**src/rtl/twiddle_fetch_ctrl_if.sv**
```systemverilog
// Twiddle-store read port plus the twiddle bundle stream toward the butterfly.
// Pure wiring, no latency of its own.
// Backpressure travels on tw_ready; the store side has no flow control.
interface twiddle_fetch_ctrl_if #(
  parameter int ADDR_W = 11,
  parameter int DATA_W = 64,
  parameter int NBANK  = 4
);
  logic              rom_valid;
  logic [ADDR_W-1:0] rom_addr_col1;
  logic [ADDR_W-1:0] rom_addr_col2;
  logic [DATA_W-1:0] rom_data_col1 [NBANK-1:0];
  logic [DATA_W-1:0] rom_data_col2 [NBANK-1:0];

  logic              tw_valid;
  logic              tw_ready;
  logic [DATA_W-1:0] tw_col1 [NBANK-1:0];
  logic [DATA_W-1:0] tw_col2 [NBANK-1:0];
  logic [ADDR_W-1:0] tw_index;
  logic              tw_last;

  // Controller side: issues reads, presents bundles.
  modport master (
    output rom_valid, rom_addr_col1, rom_addr_col2,
    input  rom_data_col1, rom_data_col2,
    output tw_valid, tw_col1, tw_col2, tw_index, tw_last,
    input  tw_ready
  );

  // Store + butterfly side.
  modport slave (
    input  rom_valid, rom_addr_col1, rom_addr_col2,
    output rom_data_col1, rom_data_col2,
    input  tw_valid, tw_col1, tw_col2, tw_index, tw_last,
    output tw_ready
  );
endinterface

```
**src/rtl/twiddle_fetch_ctrl.sv**
```systemverilog
// Twiddle read controller: len paired reads (col1 ascending, col2 mirrored) into a bundle stream.
// Latency: start in cycle 0, first read cycle 1, first tw_valid cycle 2+ROM_LAT.
// Backpressure: reads throttle so FIFO + in-flight never exceed ROM_LAT+1; nothing is dropped.
module twiddle_fetch_ctrl #(
  parameter int ADDR_W  = 11,
  parameter int DATA_W  = 64,
  parameter int NBANK   = 4,
  parameter int ROM_LAT = 1
) (
  input  logic                 clk,
  input  logic                 rst,
  input  logic                 start,
  input  logic [ADDR_W:0]      len,
  output logic                 busy,
  output logic                 done,
  twiddle_fetch_ctrl_if.master bus
);
  localparam int DEPTH = ROM_LAT + 1;
  localparam int PW    = (DEPTH > 1) ? $clog2(DEPTH) : 1;
  localparam int CW    = $clog2(2 * DEPTH + 1);
  localparam logic [ADDR_W:0]   LEN_ONE  = 1;
  localparam logic [ADDR_W-1:0] ADDR_ONE = 1;

  typedef enum logic [1:0] {IDLE, ISSUE, DRAIN} state_t;

  state_t              state;
  logic [ADDR_W:0]     len_q;
  logic [ADDR_W:0]     k_issue;
  logic [ADDR_W-1:0]   addr1_q, addr2_q;

  logic                tag_vld  [ROM_LAT];
  logic [ADDR_W-1:0]   tag_k    [ROM_LAT];
  logic                tag_last [ROM_LAT];

  logic [DATA_W-1:0]   fifo_col1 [DEPTH][NBANK];
  logic [DATA_W-1:0]   fifo_col2 [DEPTH][NBANK];
  logic [ADDR_W-1:0]   fifo_k    [DEPTH];
  logic                fifo_last [DEPTH];
  logic [PW-1:0]       wr_ptr, rd_ptr;
  logic [CW-1:0]       fifo_count, inflight;

  logic                issue, issue_last, push, pop;
  logic [ADDR_W-1:0]   col1_addr, col2_addr;

  function automatic logic [PW-1:0] ptr_inc(input logic [PW-1:0] p);
    return (p == PW'(DEPTH - 1)) ? '0 : p + 1'b1;
  endfunction

  // Count reads still travelling through the store pipeline.
  always_comb begin
    inflight = '0;
    for (int i = 0; i < ROM_LAT; i++) inflight = inflight + CW'(tag_vld[i]);
  end

  assign pop        = bus.tw_valid & bus.tw_ready;
  assign push       = tag_vld[ROM_LAT-1];
  assign col1_addr  = k_issue[ADDR_W-1:0];
  // Modular arithmetic on ADDR_W bits gives the truncated mirror, incl. len = 2^ADDR_W.
  assign col2_addr  = len_q[ADDR_W-1:0] - ADDR_ONE - k_issue[ADDR_W-1:0];
  assign issue_last = (k_issue == len_q - LEN_ONE);
  // A pop this cycle frees a slot, so issue can continue without a bubble.
  assign issue      = (state == ISSUE) &&
                      ((fifo_count + inflight - CW'(pop)) < CW'(DEPTH));

  assign busy              = (state != IDLE);
  assign bus.rom_valid     = issue;
  assign bus.rom_addr_col1 = issue ? col1_addr : addr1_q;
  assign bus.rom_addr_col2 = issue ? col2_addr : addr2_q;
  assign bus.tw_valid      = (fifo_count != '0);
  assign bus.tw_index      = fifo_k[rd_ptr];
  assign bus.tw_last       = fifo_last[rd_ptr];

  // Present the FIFO head bundle.
  always_comb begin
    for (int b = 0; b < NBANK; b++) begin
      bus.tw_col1[b] = fifo_col1[rd_ptr][b];
      bus.tw_col2[b] = fifo_col2[rd_ptr][b];
    end
  end

  // Job FSM: latch length, walk k, finish on pop of the last bundle.
  always_ff @(posedge clk) begin
    if (rst) begin
      state   <= IDLE;
      len_q   <= '0;
      k_issue <= '0;
      done    <= 1'b0;
    end else begin
      done <= 1'b0;
      case (state)
        IDLE: begin
          if (start) begin
            if (len == '0) begin
              done <= 1'b1;
            end else begin
              state   <= ISSUE;
              len_q   <= len;
              k_issue <= '0;
            end
          end
        end
        ISSUE: begin
          if (issue) begin
            k_issue <= k_issue + LEN_ONE;
            if (issue_last) state <= DRAIN;
          end
        end
        DRAIN: begin
          if (pop && bus.tw_last) begin
            state <= IDLE;
            done  <= 1'b1;
          end
        end
        default: state <= IDLE;
      endcase
    end
  end

  // Address hold, in-flight tag pipeline and output FIFO.
  always_ff @(posedge clk) begin
    if (rst) begin
      addr1_q    <= '0;
      addr2_q    <= '0;
      wr_ptr     <= '0;
      rd_ptr     <= '0;
      fifo_count <= '0;
      for (int i = 0; i < ROM_LAT; i++) begin
        tag_vld[i]  <= 1'b0;
        tag_k[i]    <= '0;
        tag_last[i] <= 1'b0;
      end
      for (int d = 0; d < DEPTH; d++) begin
        fifo_k[d]    <= '0;
        fifo_last[d] <= 1'b0;
        for (int b = 0; b < NBANK; b++) begin
          fifo_col1[d][b] <= '0;
          fifo_col2[d][b] <= '0;
        end
      end
    end else begin
      if (issue) begin
        addr1_q <= col1_addr;
        addr2_q <= col2_addr;
      end
      tag_vld[0]  <= issue;
      tag_k[0]    <= col1_addr;
      tag_last[0] <= issue_last;
      for (int i = 1; i < ROM_LAT; i++) begin
        tag_vld[i]  <= tag_vld[i-1];
        tag_k[i]    <= tag_k[i-1];
        tag_last[i] <= tag_last[i-1];
      end
      if (push) begin
        for (int b = 0; b < NBANK; b++) begin
          fifo_col1[wr_ptr][b] <= bus.rom_data_col1[b];
          fifo_col2[wr_ptr][b] <= bus.rom_data_col2[b];
        end
        fifo_k[wr_ptr]    <= tag_k[ROM_LAT-1];
        fifo_last[wr_ptr] <= tag_last[ROM_LAT-1];
        wr_ptr            <= ptr_inc(wr_ptr);
      end
      if (pop) rd_ptr <= ptr_inc(rd_ptr);
      fifo_count <= fifo_count + CW'(push) - CW'(pop);
    end
  end
endmodule
```
**src/flat_wrapper.sv**
```systemverilog
// flat-port wrapper written by rule: the top's interface ports become plain ports
module twiddle_fetch_ctrl_flat 
#(
  parameter int ADDR_W  = 11,
  parameter int DATA_W  = 64,
  parameter int NBANK   = 4,
  parameter int ROM_LAT = 1
)
  (clk, rst, start, len, busy, done, bus_rom_valid, bus_rom_addr_col1, bus_rom_addr_col2, bus_rom_data_col1, bus_rom_data_col2, bus_tw_valid, bus_tw_col1, bus_tw_col2, bus_tw_index, bus_tw_last, bus_tw_ready);
  twiddle_fetch_ctrl_if #(.ADDR_W(ADDR_W), .DATA_W(DATA_W), .NBANK(NBANK)) bus_i ();
  input  logic clk;
  input  logic rst;
  input  logic start;
  input  logic [ADDR_W:0] len;
  output logic busy;
  output logic done;
  output wire logic [$bits(bus_i.rom_valid)-1:0] bus_rom_valid;
  output wire logic [$bits(bus_i.rom_addr_col1)-1:0] bus_rom_addr_col1;
  output wire logic [$bits(bus_i.rom_addr_col2)-1:0] bus_rom_addr_col2;
  input wire logic [$bits(bus_i.rom_data_col1)-1:0] bus_rom_data_col1;
  input wire logic [$bits(bus_i.rom_data_col2)-1:0] bus_rom_data_col2;
  output wire logic [$bits(bus_i.tw_valid)-1:0] bus_tw_valid;
  output wire logic [$bits(bus_i.tw_col1)-1:0] bus_tw_col1;
  output wire logic [$bits(bus_i.tw_col2)-1:0] bus_tw_col2;
  output wire logic [$bits(bus_i.tw_index)-1:0] bus_tw_index;
  output wire logic [$bits(bus_i.tw_last)-1:0] bus_tw_last;
  input wire logic [$bits(bus_i.tw_ready)-1:0] bus_tw_ready;
  assign bus_rom_valid = bus_i.rom_valid;
  assign bus_rom_addr_col1 = bus_i.rom_addr_col1;
  assign bus_rom_addr_col2 = bus_i.rom_addr_col2;
  assign bus_i.rom_data_col1 = {>>{bus_rom_data_col1}};
  assign bus_i.rom_data_col2 = {>>{bus_rom_data_col2}};
  assign bus_tw_valid = bus_i.tw_valid;
  assign bus_tw_col1 = {>>{bus_i.tw_col1}};
  assign bus_tw_col2 = {>>{bus_i.tw_col2}};
  assign bus_tw_index = bus_i.tw_index;
  assign bus_tw_last = bus_i.tw_last;
  assign bus_i.tw_ready = bus_tw_ready;
  twiddle_fetch_ctrl #(.ADDR_W(ADDR_W), .DATA_W(DATA_W), .NBANK(NBANK), .ROM_LAT(ROM_LAT)) u_core (.clk(clk), .rst(rst), .start(start), .len(len), .busy(busy), .done(done), .bus(bus_i));
endmodule
```
**config.mk**
```make
export PLATFORM = asap7
export DESIGN_NAME = twiddle_fetch_ctrl_flat
export DESIGN_NICKNAME = d
export VERILOG_FILES = /design/src/rtl/twiddle_fetch_ctrl_if.sv /design/src/rtl/twiddle_fetch_ctrl.sv /design/src/flat_wrapper.sv
export SDC_FILE = /design/constraint.sdc
export NUM_CORES = 1
export LEC_CHECK = 0
export BUFFER_PORTS_ARGS = -buffer_cell BUFx2_ASAP7_75t_R
export CAP_MARGIN = 20
export CORE_MARGIN = 1
export CORE_UTILIZATION = 51
export CORNER = WC
export DETAILED_ROUTE_END_ITERATION = 10
export PLACE_DENSITY = 0.9
export SLEW_MARGIN = 5
export SYNTH_ARGS = -nofsm -noshare
export SYNTH_HDL_FRONTEND = slang
export SYNTH_SLANG_ARGS = --single-unit
export TNS_END_PERCENT = 5
```
**constraint.sdc**
```tcl
# times in ps, capacitances in fF
create_clock -name clk -period 835 [get_ports clk]
set_clock_uncertainty 10 [all_clocks]
set_input_delay 167 -clock clk [delete_from_list [all_inputs] [get_ports clk]]
set_output_delay 167 -clock clk [all_outputs]
set_load 5 [all_outputs]
```
==> metrics.yaml, run 1 <==
power_and_ir_drop:
  p_leak_nw: 11000
  p_seq_frac: 0.311
  p_int_mw: 2.91
  combPwrFrac: 0.492
  peakVddDrop_mv: 4.12
  switching_share: 0.401
  powerDensity_mw_per_mm2: 6080
  p_clk_frac: 0.197
  p_switching_mw: 1.95
yosys:
  synth_cell_types: 37
  yosysTopAreaCell: "DFFHQNx1"
  yosys_warnings: 1
  synthArstFlopShare: 0
  synth.ff_latch_count: 1116
  synthesis.instances: 5526
  yosysSeqAreaShare: 0.463
  synth.cell_area_sq_um: 703
  synth_area_leaders: "DFFHQNx1 (46%), OA21x2 (15%), AO22x1 (9.6%), NAND2x1 (6.8%), AO21x1 (6.6%)"
  synth_nets: 6057
  synth_top_area_frac: 0.463
  synthFlopType: "DFFHQNx1"
  avgSynthCellArea_sq_um: 0.127
final_layout:
  layout.nets: 6887
  antenna_cells: 0
  final_cell_mix: "BUFx2 (1,133), DFFHQNx1 (1,115), INVx1 (1,059)"
  layout_commonest_cell: "BUFx2"
  utilization: 0.584
  layout-drive-gt1-share: 0.390
  areaGrowthSynthToFinish_pct: 14.0
status:
  violations: "negative setup slack"
  status: "finished, violations left"
detailed_routing:
  route.detailed.drc: 0
  routed_wirelength_mm: 18.4
  dr.pass1.iters: 4
  dr_total_vias: 52200
  vias_per_cell: 7.73
  routedWlPerCell_um: 2.73
  wl_m4_mm: 3.37
  first_iter_violations: 1142
  ant_nets: 0
  wl_m2_mm: 5.47
  wl_m3_mm: 8.36
grt:
  grt_util_m2: 0.287
  grt_use_m4: 0.0749
  grt_pass1_wl_mm: 26.9
  grt_pass1_vias: 47300
  grt_max_degree: 108
  grt_overflow: 0
  top_usage_layer: "M2"
  grt_usage: 0.138
  m3_usage: 0.264
sta:
  hold_violations: 0
  drv_slew: 0
  slew_headroom: 0.0106
  max_freq_ghz: 1.07
  period_needed_ps: 931
  grt_setup_unrepaired: "true"
  timing.final.ws_setup_ps: -95.6
  worstMarginPinSlew_ps: 317
  setup_viol: 23
  min_period_over_period: 1.11
floorplanning:
  die_area_sq_mm: 0.00153
  die_y_um: 39.1
  start_util: 0.512
  die_x_um: 39.1
  core_area_sq_mm: 0.00137
  pin_count: 1078
  rows: 137
critical_path:
  cp-start-kind: "flip-flop"
  cp_num_buf_inv: 1
  arrival_ps: 754
  cp_max_fo: 3
  worst_setup_path_end_kind: "output port"
  path_cells: "NAND3x2 -> NAND2x2 -> XNOR2x2 -> OR2x2 -> FAx1 -> XNOR2x2 -> OR3x1 -> OR4x1 -> OA211x2 -> AND3x4 -> BUFx6f"
  cpPeakStageDelay_ps: 100
  worst_ep_required_time_ps: 658
  crit_top_cell: "XNOR2x2"
  worstSetupPathType: "reg2out"
  slowest_stage: "DFFHQNx1"
  critPathTopFamily: "simple AND/OR/NAND/NOR gates"
clocking:
  htreeDepth: 2
  cts_sinks: 1116
  clockBufferDepth: 3
  clk_pin_slew_ps: 33
  cts_root_buf: "BUFx8"
  cts_buffers: 59
  tritoncts: "built"
  clk_latency_ps: 158
place:
  io_buffer_count: 1077
  place.gp.congestion: 0.621
  dp_slack_ps: -13.5
  hpwl_mm: 13.4
min_path:
  hold_path_class: "in2reg"
run:
  maxCapViolations: 0
-- metal layers --
metal / vias to the layer above / share of wire
M1: 19600 / -
M2: 27500 / 0.30
M3: 4212 / 0.45
M4: 821 / 0.18
M5: 12 / 0.067
M6: 4 / 0.00049
M7: - / 0
-- power by group through the flow --
| stage | registers [mW] | clock network, mW | logic (mW) |
|---|---|---|---|
| 4_1_cts | 1.52 | 0.961 | 2.39 |
| 3_5_place_dp | 1.56 | 0 | 2.35 |
| 2_1_floorplan | 1.55 | 0 | 1.73 |
| 5_1_grt | 1.52 | 0.996 | 2.47 |
| 6_report | 1.51 | 0.961 | 2.40 |
| 3_3_place_gp | 1.56 | 0 | 2.34 |
-- cell type report --
type,count,area [sq um]
repair buffers,1217,92.7
flip-flops and latches,1116,325
clock buffers,91,25.3
clock inverters,20,2.92
fillers,5939,570
well taps,343,10.0
multi-input cells,2900,299
inverters,1062,46.5
-- repair_timing --
action / in CTS / in global routing
pin swaps: 6 / 5
endpoints found under the setup margin: 23 / 37
gates resized for setup: 59 / 4
setup buffers: 6 / 0
hold buffers: 0 / 0
-- cell usage after synthesis, types with 14 or more instances --
master	instances
AOI21x1	17
OR3x1	29
INVx1	1062
AO21x1	531
AO22x1	516
OA211x2	22
DFFHQNx1	1116
AND2x2	51
AND3x1	14
NAND2x1	547
XNOR2x2	21
OA21x2	1042
BUFx2	444
OAI21x1	22
-- cells by family (layout without fill, tap and decap cells) --
group           count (synthesis)  after routing  synth area share
compound gates               2175           2175             0.329
fa+ha+maj                       7              7           0.00162
buf+inv                      1510           2390             0.113
flops                        1116           1116             0.463
xor+xnor                       30             30           0.00684
simple gates                  688            688            0.0868
-- path summary, 6_finish.rpt --
| kind | from | endpoint | slack, ps | cells past startpoint |
|---|---|---|---|---|
| max | u_core.fifo_count[1]$_SDFF_PP0_ | bus_rom_addr_col2[10] | -96 | 11 |
| min | bus_rom_data_col2[236] | u_core.fifo_col2[0][44]$_SDFFCE_PN0P_ | 24 | 2 |
| max reg2reg | u_core.fifo_count[1]$_SDFF_PP0_ | u_core.k_issue[8]$_SDFFE_PP0P_ | 197 | 11 |
| min reg2reg | u_core.tag_k[0][9]$_SDFF_PP0_ | u_core.fifo_k[1][9]$_SDFFCE_PN0P_ | 63 | 1 |
-- metrics by stage --
stage               hold WS [ps]  TNS [ps]  std cells  power [mW]  instance area (sq um)
finish                      24.5     -1844       6749        4.87                    802
global route                15.2     -2586       6749        4.99                    802
CTS                         15.7     -2120       6749        4.87                    802
detailed placement          66.9      -175       6632        3.92                    772
global placement            66.1      -103       6632        3.90                    772
floorplan                   63.9         0       5526        3.28                    704
-- sequential cells by signal, indices dropped and copies added (netlist names), 2 cells and up, named ones only --
register / cells
u_core.fifo_k: 22
u_core.k_issue: 12
u_core.addr2_q: 11
u_core.addr1_q: 11
u_core.fifo_col2: 512
u_core.len_q: 12
u_core.tag_k: 11
u_core.fifo_count: 3
u_core.fifo_col1: 512
u_core.state: 2
u_core.fifo_last: 2
Power figures use the tool's default switching activity.
==> inputs of run 2 (changes only) <==
--- a/config.mk
+++ b/config.mk
@@ -12,6 +12,7 @@
 export CORNER = WC
 export DETAILED_ROUTE_END_ITERATION = 10
 export PLACE_DENSITY = 0.9
+export SETUP_SLACK_MARGIN = 5.0
 export SLEW_MARGIN = 5
 export SYNTH_ARGS = -nofsm -noshare
 export SYNTH_HDL_FRONTEND = slang
==> metrics.yaml, run 2 (synthesized netlist as in run 1, its figures left out) <==
critical_path:
  r2r_end: "u_core.k_issue[11]$_SDFFE_PP0P_"
  r2r_setup_slack_ps: 198
  path_cells: "NAND3x2 -> NAND2x2 -> XNOR2x2 -> OR2x2 -> FAx1 -> XNOR2x2 -> OR3x1 -> OR4x1 -> OA211x2 -> AND3x4 -> BUFx6f"
  cp_num_buf_inv: 1
  crit_top_cell: "XNOR2x2"
  critPathTopFamily: "simple AND/OR/NAND/NOR gates"
  reg2reg_depth: 11
  worst_setup_path_end_kind: "output port"
  cp_max_fo: 3
  arrival_ps: 754
  cpPeakStageDelay_ps: 101
  slowest_stage: "DFFHQNx1"
  worst_ep_required_time_ps: 658
  worstSetupPathType: "reg2out"
  cp-start-kind: "flip-flop"
  rr_startpoint: "u_core.fifo_count[1]$_SDFF_PP0_"
sta:
  drv_slew: 0
  worstMarginPinSlew_ps: 292
  hold_slack_ps: 27.0
  slew_headroom: 0.0860
  hold_violations: 0
  grt_setup_unrepaired: "true"
  min_period_over_period: 1.11
  max_freq_ghz: 1.07
  setup_viol: 23
  period_needed_ps: 931
  timing.final.ws_setup_ps: -95.6
detailed_routing:
  dr_total_vias: 52300
  dr.pass1.iters: 6
  vias_per_cell: 7.74
  ant_nets: 0
  routedWlPerCell_um: 2.73
  first_iter_violations: 1166
  route.detailed.drc: 0
  routed_wirelength_mm: 18.5
grt:
  grt_usage: 0.138
  grt_pass1_vias: 47300
  grt_overflow: 0
  grt_pass1_wl_mm: 26.9
  grt_max_degree: 108
place:
  dp_slack_ps: -13.5
  io_buffer_count: 1077
  hpwl_mm: 13.4
  place.gp.congestion: 0.621
  place_area_sq_um: 772
power_and_ir_drop:
  peakVddDrop_mv: 4.12
  p_leak_nw: 11000
  powerDensity_mw_per_mm2: 6080
clocking:
  clockBufferDepth: 3
  cts_sinks: 1116
  clk_pin_slew_ps: 31
  tritoncts: "built"
  cts_root_buf: "BUFx8"
  cts_buffers: 59
  hold_buffers: 0
  clk_latency_ps: 158
  htreeDepth: 2
floorplanning:
  die_x_um: 39.1
  rows: 137
  die_area_sq_mm: 0.00153
  core_area_sq_mm: 0.00137
  die_y_um: 39.1
  start_util: 0.512
  pin_count: 1078
min_path:
  min_from: "bus_rom_data_col2[188]"
  holdPathEnd: "u_core.fifo_col2[0][124]$_SDFFCE_PN0P_"
  whs_path_depth: 2
  hold_path_class: "in2reg"
run:
  maxCapViolations: 0
final_layout:
  antenna_cells: 0
  utilization: 0.585
  areaGrowthSynthToFinish_pct: 14.1
  fin_area_sq_um: 802
  reg_top3: "u_core.fifo_col1: 512 flops, u_core.fifo_col2: 512 flops, u_core.fifo_k: 22 flops"
  layout-drive-gt1-share: 0.391
  layout_commonest_cell: "BUFx2"
  layout.nets: 6892
  final_cell_mix: "BUFx2 (1,135), DFFHQNx1 (1,115), INVx1 (1,059)"
status:
  status: "finished, violations left"
  violations: "negative setup slack"
## run 2: cell count changes in the layout (fill, tap and decap cells not counted)
cell,previous run,this run
NAND2x1,545,544
BUFx2,1133,1135
BUFx4f,10,11
BUFx3,34,36
NAND2x2,2,3
## run 2: layout make-up
cell class	count	area, sq um
timing repair buffer	1222	93.1
tap	343	10.0
sequential	1116	325
clock inverter	20	2.92
multi-input combinational	2900	299
fill	5929	570
clock buffer	91	25.3
inverter	1062	46.5
## run 2: metrics by stage
stage	power (mW)	setup TNS [ps]	instances
2_1_floorplan	3.28	0	5526
3_3_place_gp	3.90	-103	6632
3_5_place_dp	3.92	-175	6632
4_1_cts	4.87	-2120	6749
5_1_grt	4.99	-2522	6754
6_report	4.88	-1818	6754
## run 2: power breakdown
group / internal [mW] / total, mW / switching (mW)
clock network: 0.516 / 0.962 / 0.445
logic: 0.951 / 2.40 / 1.44
registers: 1.44 / 1.52 / 0.0676
total: 2.91 / 4.88 / 1.95
## run 2: metal layers
layer,track usage,wire length (um),vias up
M7,0,0,-
M6,0.000442,6,4
M5,0.0525,1230,14
M4,0.0749,3340,810
M3,0.264,8370,4192
M2,0.287,5510,27600
M1,-,-,19600
## run 2: how the worst max path moves through the flow
stage	from	endpoint	cells after the start
2_1_floorplan	bus_tw_ready	bus_rom_addr_col2[10]	12
3_3_place_gp	bus_tw_ready	bus_rom_addr_col2[10]	11
3_5_place_dp	bus_tw_ready	bus_rom_addr_col2[5]	13
4_1_cts	u_core.fifo_count[0]$_SDFF_PP0_	bus_rom_addr_col2[10]	11
5_1_grt	u_core.fifo_count[1]$_SDFF_PP0_	bus_rom_addr_col2[10]	11
6_report	u_core.fifo_count[1]$_SDFF_PP0_	bus_rom_addr_col2[10]	11
## run 2: timing repair
item / in CTS / in global routing
endpoints found under the setup margin: 23 / 64
gates cloned: 0 / 2
setup buffers: 6 / 3
gates resized for setup: 59 / 7
pin swaps: 6 / 6
==> inputs of run 3 (changes only) <==
--- a/config.mk
+++ b/config.mk
@@ -7,8 +7,10 @@
 export LEC_CHECK = 0
 export BUFFER_PORTS_ARGS = -buffer_cell BUFx2_ASAP7_75t_R
 export CAP_MARGIN = 20
-export CORE_MARGIN = 1
-export CORE_UTILIZATION = 51
+export CELL_PAD_IN_SITES_DETAIL_PLACEMENT = 0
+export CELL_PAD_IN_SITES_GLOBAL_PLACEMENT = 1
+export CORE_MARGIN = 2.5
+export CORE_UTILIZATION = 40
 export CORNER = WC
 export DETAILED_ROUTE_END_ITERATION = 10
 export PLACE_DENSITY = 0.9
==> metrics.yaml, run 3 (synthesized netlist as in run 1, its figures left out) <==
status:
  status: "finished, violations left"
  violations: "negative setup slack"
critical_path:
  path_cells: "NAND3x2 -> NAND2x2 -> XNOR2x2 -> OR2x2 -> FAx1 -> XNOR2x2 -> OR3x1 -> OR4x1 -> OA211x2 -> AND3x4 -> BUFx6f"
  r2r_setup_slack_ps: 194
  worst_ep_required_time_ps: 658
  r2r_end: "u_core.k_issue[11]$_SDFFE_PP0P_"
  critPathTopFamily: "simple AND/OR/NAND/NOR gates"
  cpPeakStageDelay_ps: 99
  slowest_stage: "DFFHQNx1"
  arrival_ps: 758
  cp_max_fo: 3
  reg2reg_depth: 11
  rr_startpoint: "u_core.fifo_count[0]$_SDFF_PP0_"
  crit_top_cell: "XNOR2x2"
  worstSetupPathType: "reg2out"
  cp-start-kind: "flip-flop"
  worst_setup_path_end_kind: "output port"
  cp_num_buf_inv: 1
sta:
  drv_slew: 0
  grt_setup_unrepaired: "true"
  hold_violations: 0
  min_period_over_period: 1.12
  worstMarginPinSlew_ps: 296
  timing.final.ws_setup_ps: -99.9
  period_needed_ps: 935
  final.setup.tns_ps: -1830
  slew_headroom: 0.0736
  max_freq_ghz: 1.07
  setup_viol: 23
place:
  place.gp.congestion: 0.590
  placedCellCount: 6685
  io_buffer_count: 1077
  hpwl_mm: 15.0
grt:
  grt_pass1_vias: 45600
  grt_max_degree: 107
  grt_usage: 0.104
  grt_overflow: 0
  grt_pass1_wl_mm: 28.6
final_layout:
  fin_cells: 6828
  seqCellArea_sq_um: 325
  final_cell_mix: "BUFx2 (1,166), DFFHQNx1 (1,115), INVx1 (1,059)"
  layout-drive-gt1-share: 0.394
  fillerInstances: 8368
  layout.nets: 6930
  antenna_cells: 0
  reg_top3: "u_core.fifo_col1: 512 flops, u_core.fifo_col2: 512 flops, u_core.fifo_k: 22 flops"
  areaGrowthSynthToFinish_pct: 14.7
  multiInputGateArea_sq_um: 299
  layout_commonest_cell: "BUFx2"
detailed_routing:
  routed_wirelength_mm: 20.2
  dr_total_vias: 51600
  ant_nets: 0
  route.detailed.drc: 0
  vias_per_cell: 7.55
  routedWlPerCell_um: 2.96
  first_iter_violations: 1082
  dr.pass1.iters: 4
clocking:
  clockBufferDepth: 3
  cts_buffers: 61
  cts_root_buf: "BUFx8"
  htreeDepth: 2
  cts_sinks: 1116
  clk_latency_ps: 163
  tritoncts: "built"
  clk_pin_slew_ps: 30
run:
  maxCapViolations: 0
floorplanning:
  rows: 154
  core_area_sq_mm: 0.00174
  die_x_um: 46.9
  die_area_sq_mm: 0.00220
  pin_count: 1078
  start_util: 0.404
  die_y_um: 46.9
power_and_ir_drop:
  powerDensity_mw_per_mm2: 6060
  p_leak_nw: 11100
  peakVddDrop_mv: 2.53
min_path:
  hold_path_class: "in2reg"
  holdPathEnd: "u_core.fifo_col2[0][140]$_SDFFCE_PN0P_"
  whs_path_depth: 2
  min_from: "bus_rom_data_col2[76]"
run 3: worst register-to-register path, stage by stage, from the launching register on:
cell and delay [ps]:
DFFHQNx1 99, NAND3x2 27, NAND2x2 22, XNOR2x2 56, OR2x2 41, FAx1 36
XNOR2x2 65, BUFx2 32, OA21x2 48, OR3x1 90, OA211x2 66, OA21x2 38
run 3: routing by layer:
metal,vias up,track usage,wire (um)
M1,19700,-,-
M2,27500,0.215,6660
M3,3507,0.179,8240
M4,790,0.0748,3700
M5,18,0.0492,1600
M6,2,0,2
M7,-,0,9
run 3: cell type report:
cell class / instances / share of cell area
clock buffers: 90 / 0.0317
multi-input cells: 2900 / 0.371
inverters: 1062 / 0.0578
well taps: 386 / 0.0140
flip-flops and latches: 1116 / 0.404
repair buffers: 1258 / 0.120
clock inverters: 16 / 0.00264
run 3: through the flow:
stage           util  power [mW]  hold slack (ps)  instance area [sq um]  worst slack (ps)
2_1_floorplan      -        3.28             63.9                    704              2.17
6_report       0.463        4.89             20.3                    806             -99.9
3_3_place_gp   0.445        3.94             65.9                    774             -18.7
4_1_cts        0.463        4.92            0.172                    806              -124
5_1_grt        0.463        5.04             7.13                    806              -132
3_5_place_dp   0.445        3.95             67.0                    774             -18.8
run 3: repair_timing:
action                                 CTS  global route
gates cloned                             1             0
setup endpoints to repair               61            90
endpoints found under the hold margin   25             0
setup buffers                           11             0
resized for setup                       73             6
hold buffers                            25             0
pin swaps                                4             3
run 3: how the worst max path moves through the flow:
stage | startpoint | end | cells past startpoint
final | u_core.fifo_count[0]$_SDFF_PP0_ | bus_rom_addr_col2[10] | 11
after global routing | u_core.fifo_count[0]$_SDFF_PP0_ | bus_rom_addr_col2[10] | 13
after CTS | u_core.fifo_count[2]$_SDFF_PP0_ | bus_rom_addr_col2[10] | 11
after detailed placement | bus_tw_ready | bus_rom_addr_col2[10] | 13
after floorplan | bus_tw_ready | bus_rom_addr_col2[10] | 12
after global placement | bus_tw_ready | bus_rom_addr_col2[10] | 13
run 3: where the power goes:
group / internal [mW] / total, mW / switching [mW]
combinational: 0.952 / 2.41 / 1.45
clock: 0.521 / 0.961 / 0.440
sequential: 1.45 / 1.52 / 0.0689
total: 2.92 / 4.89 / 1.96
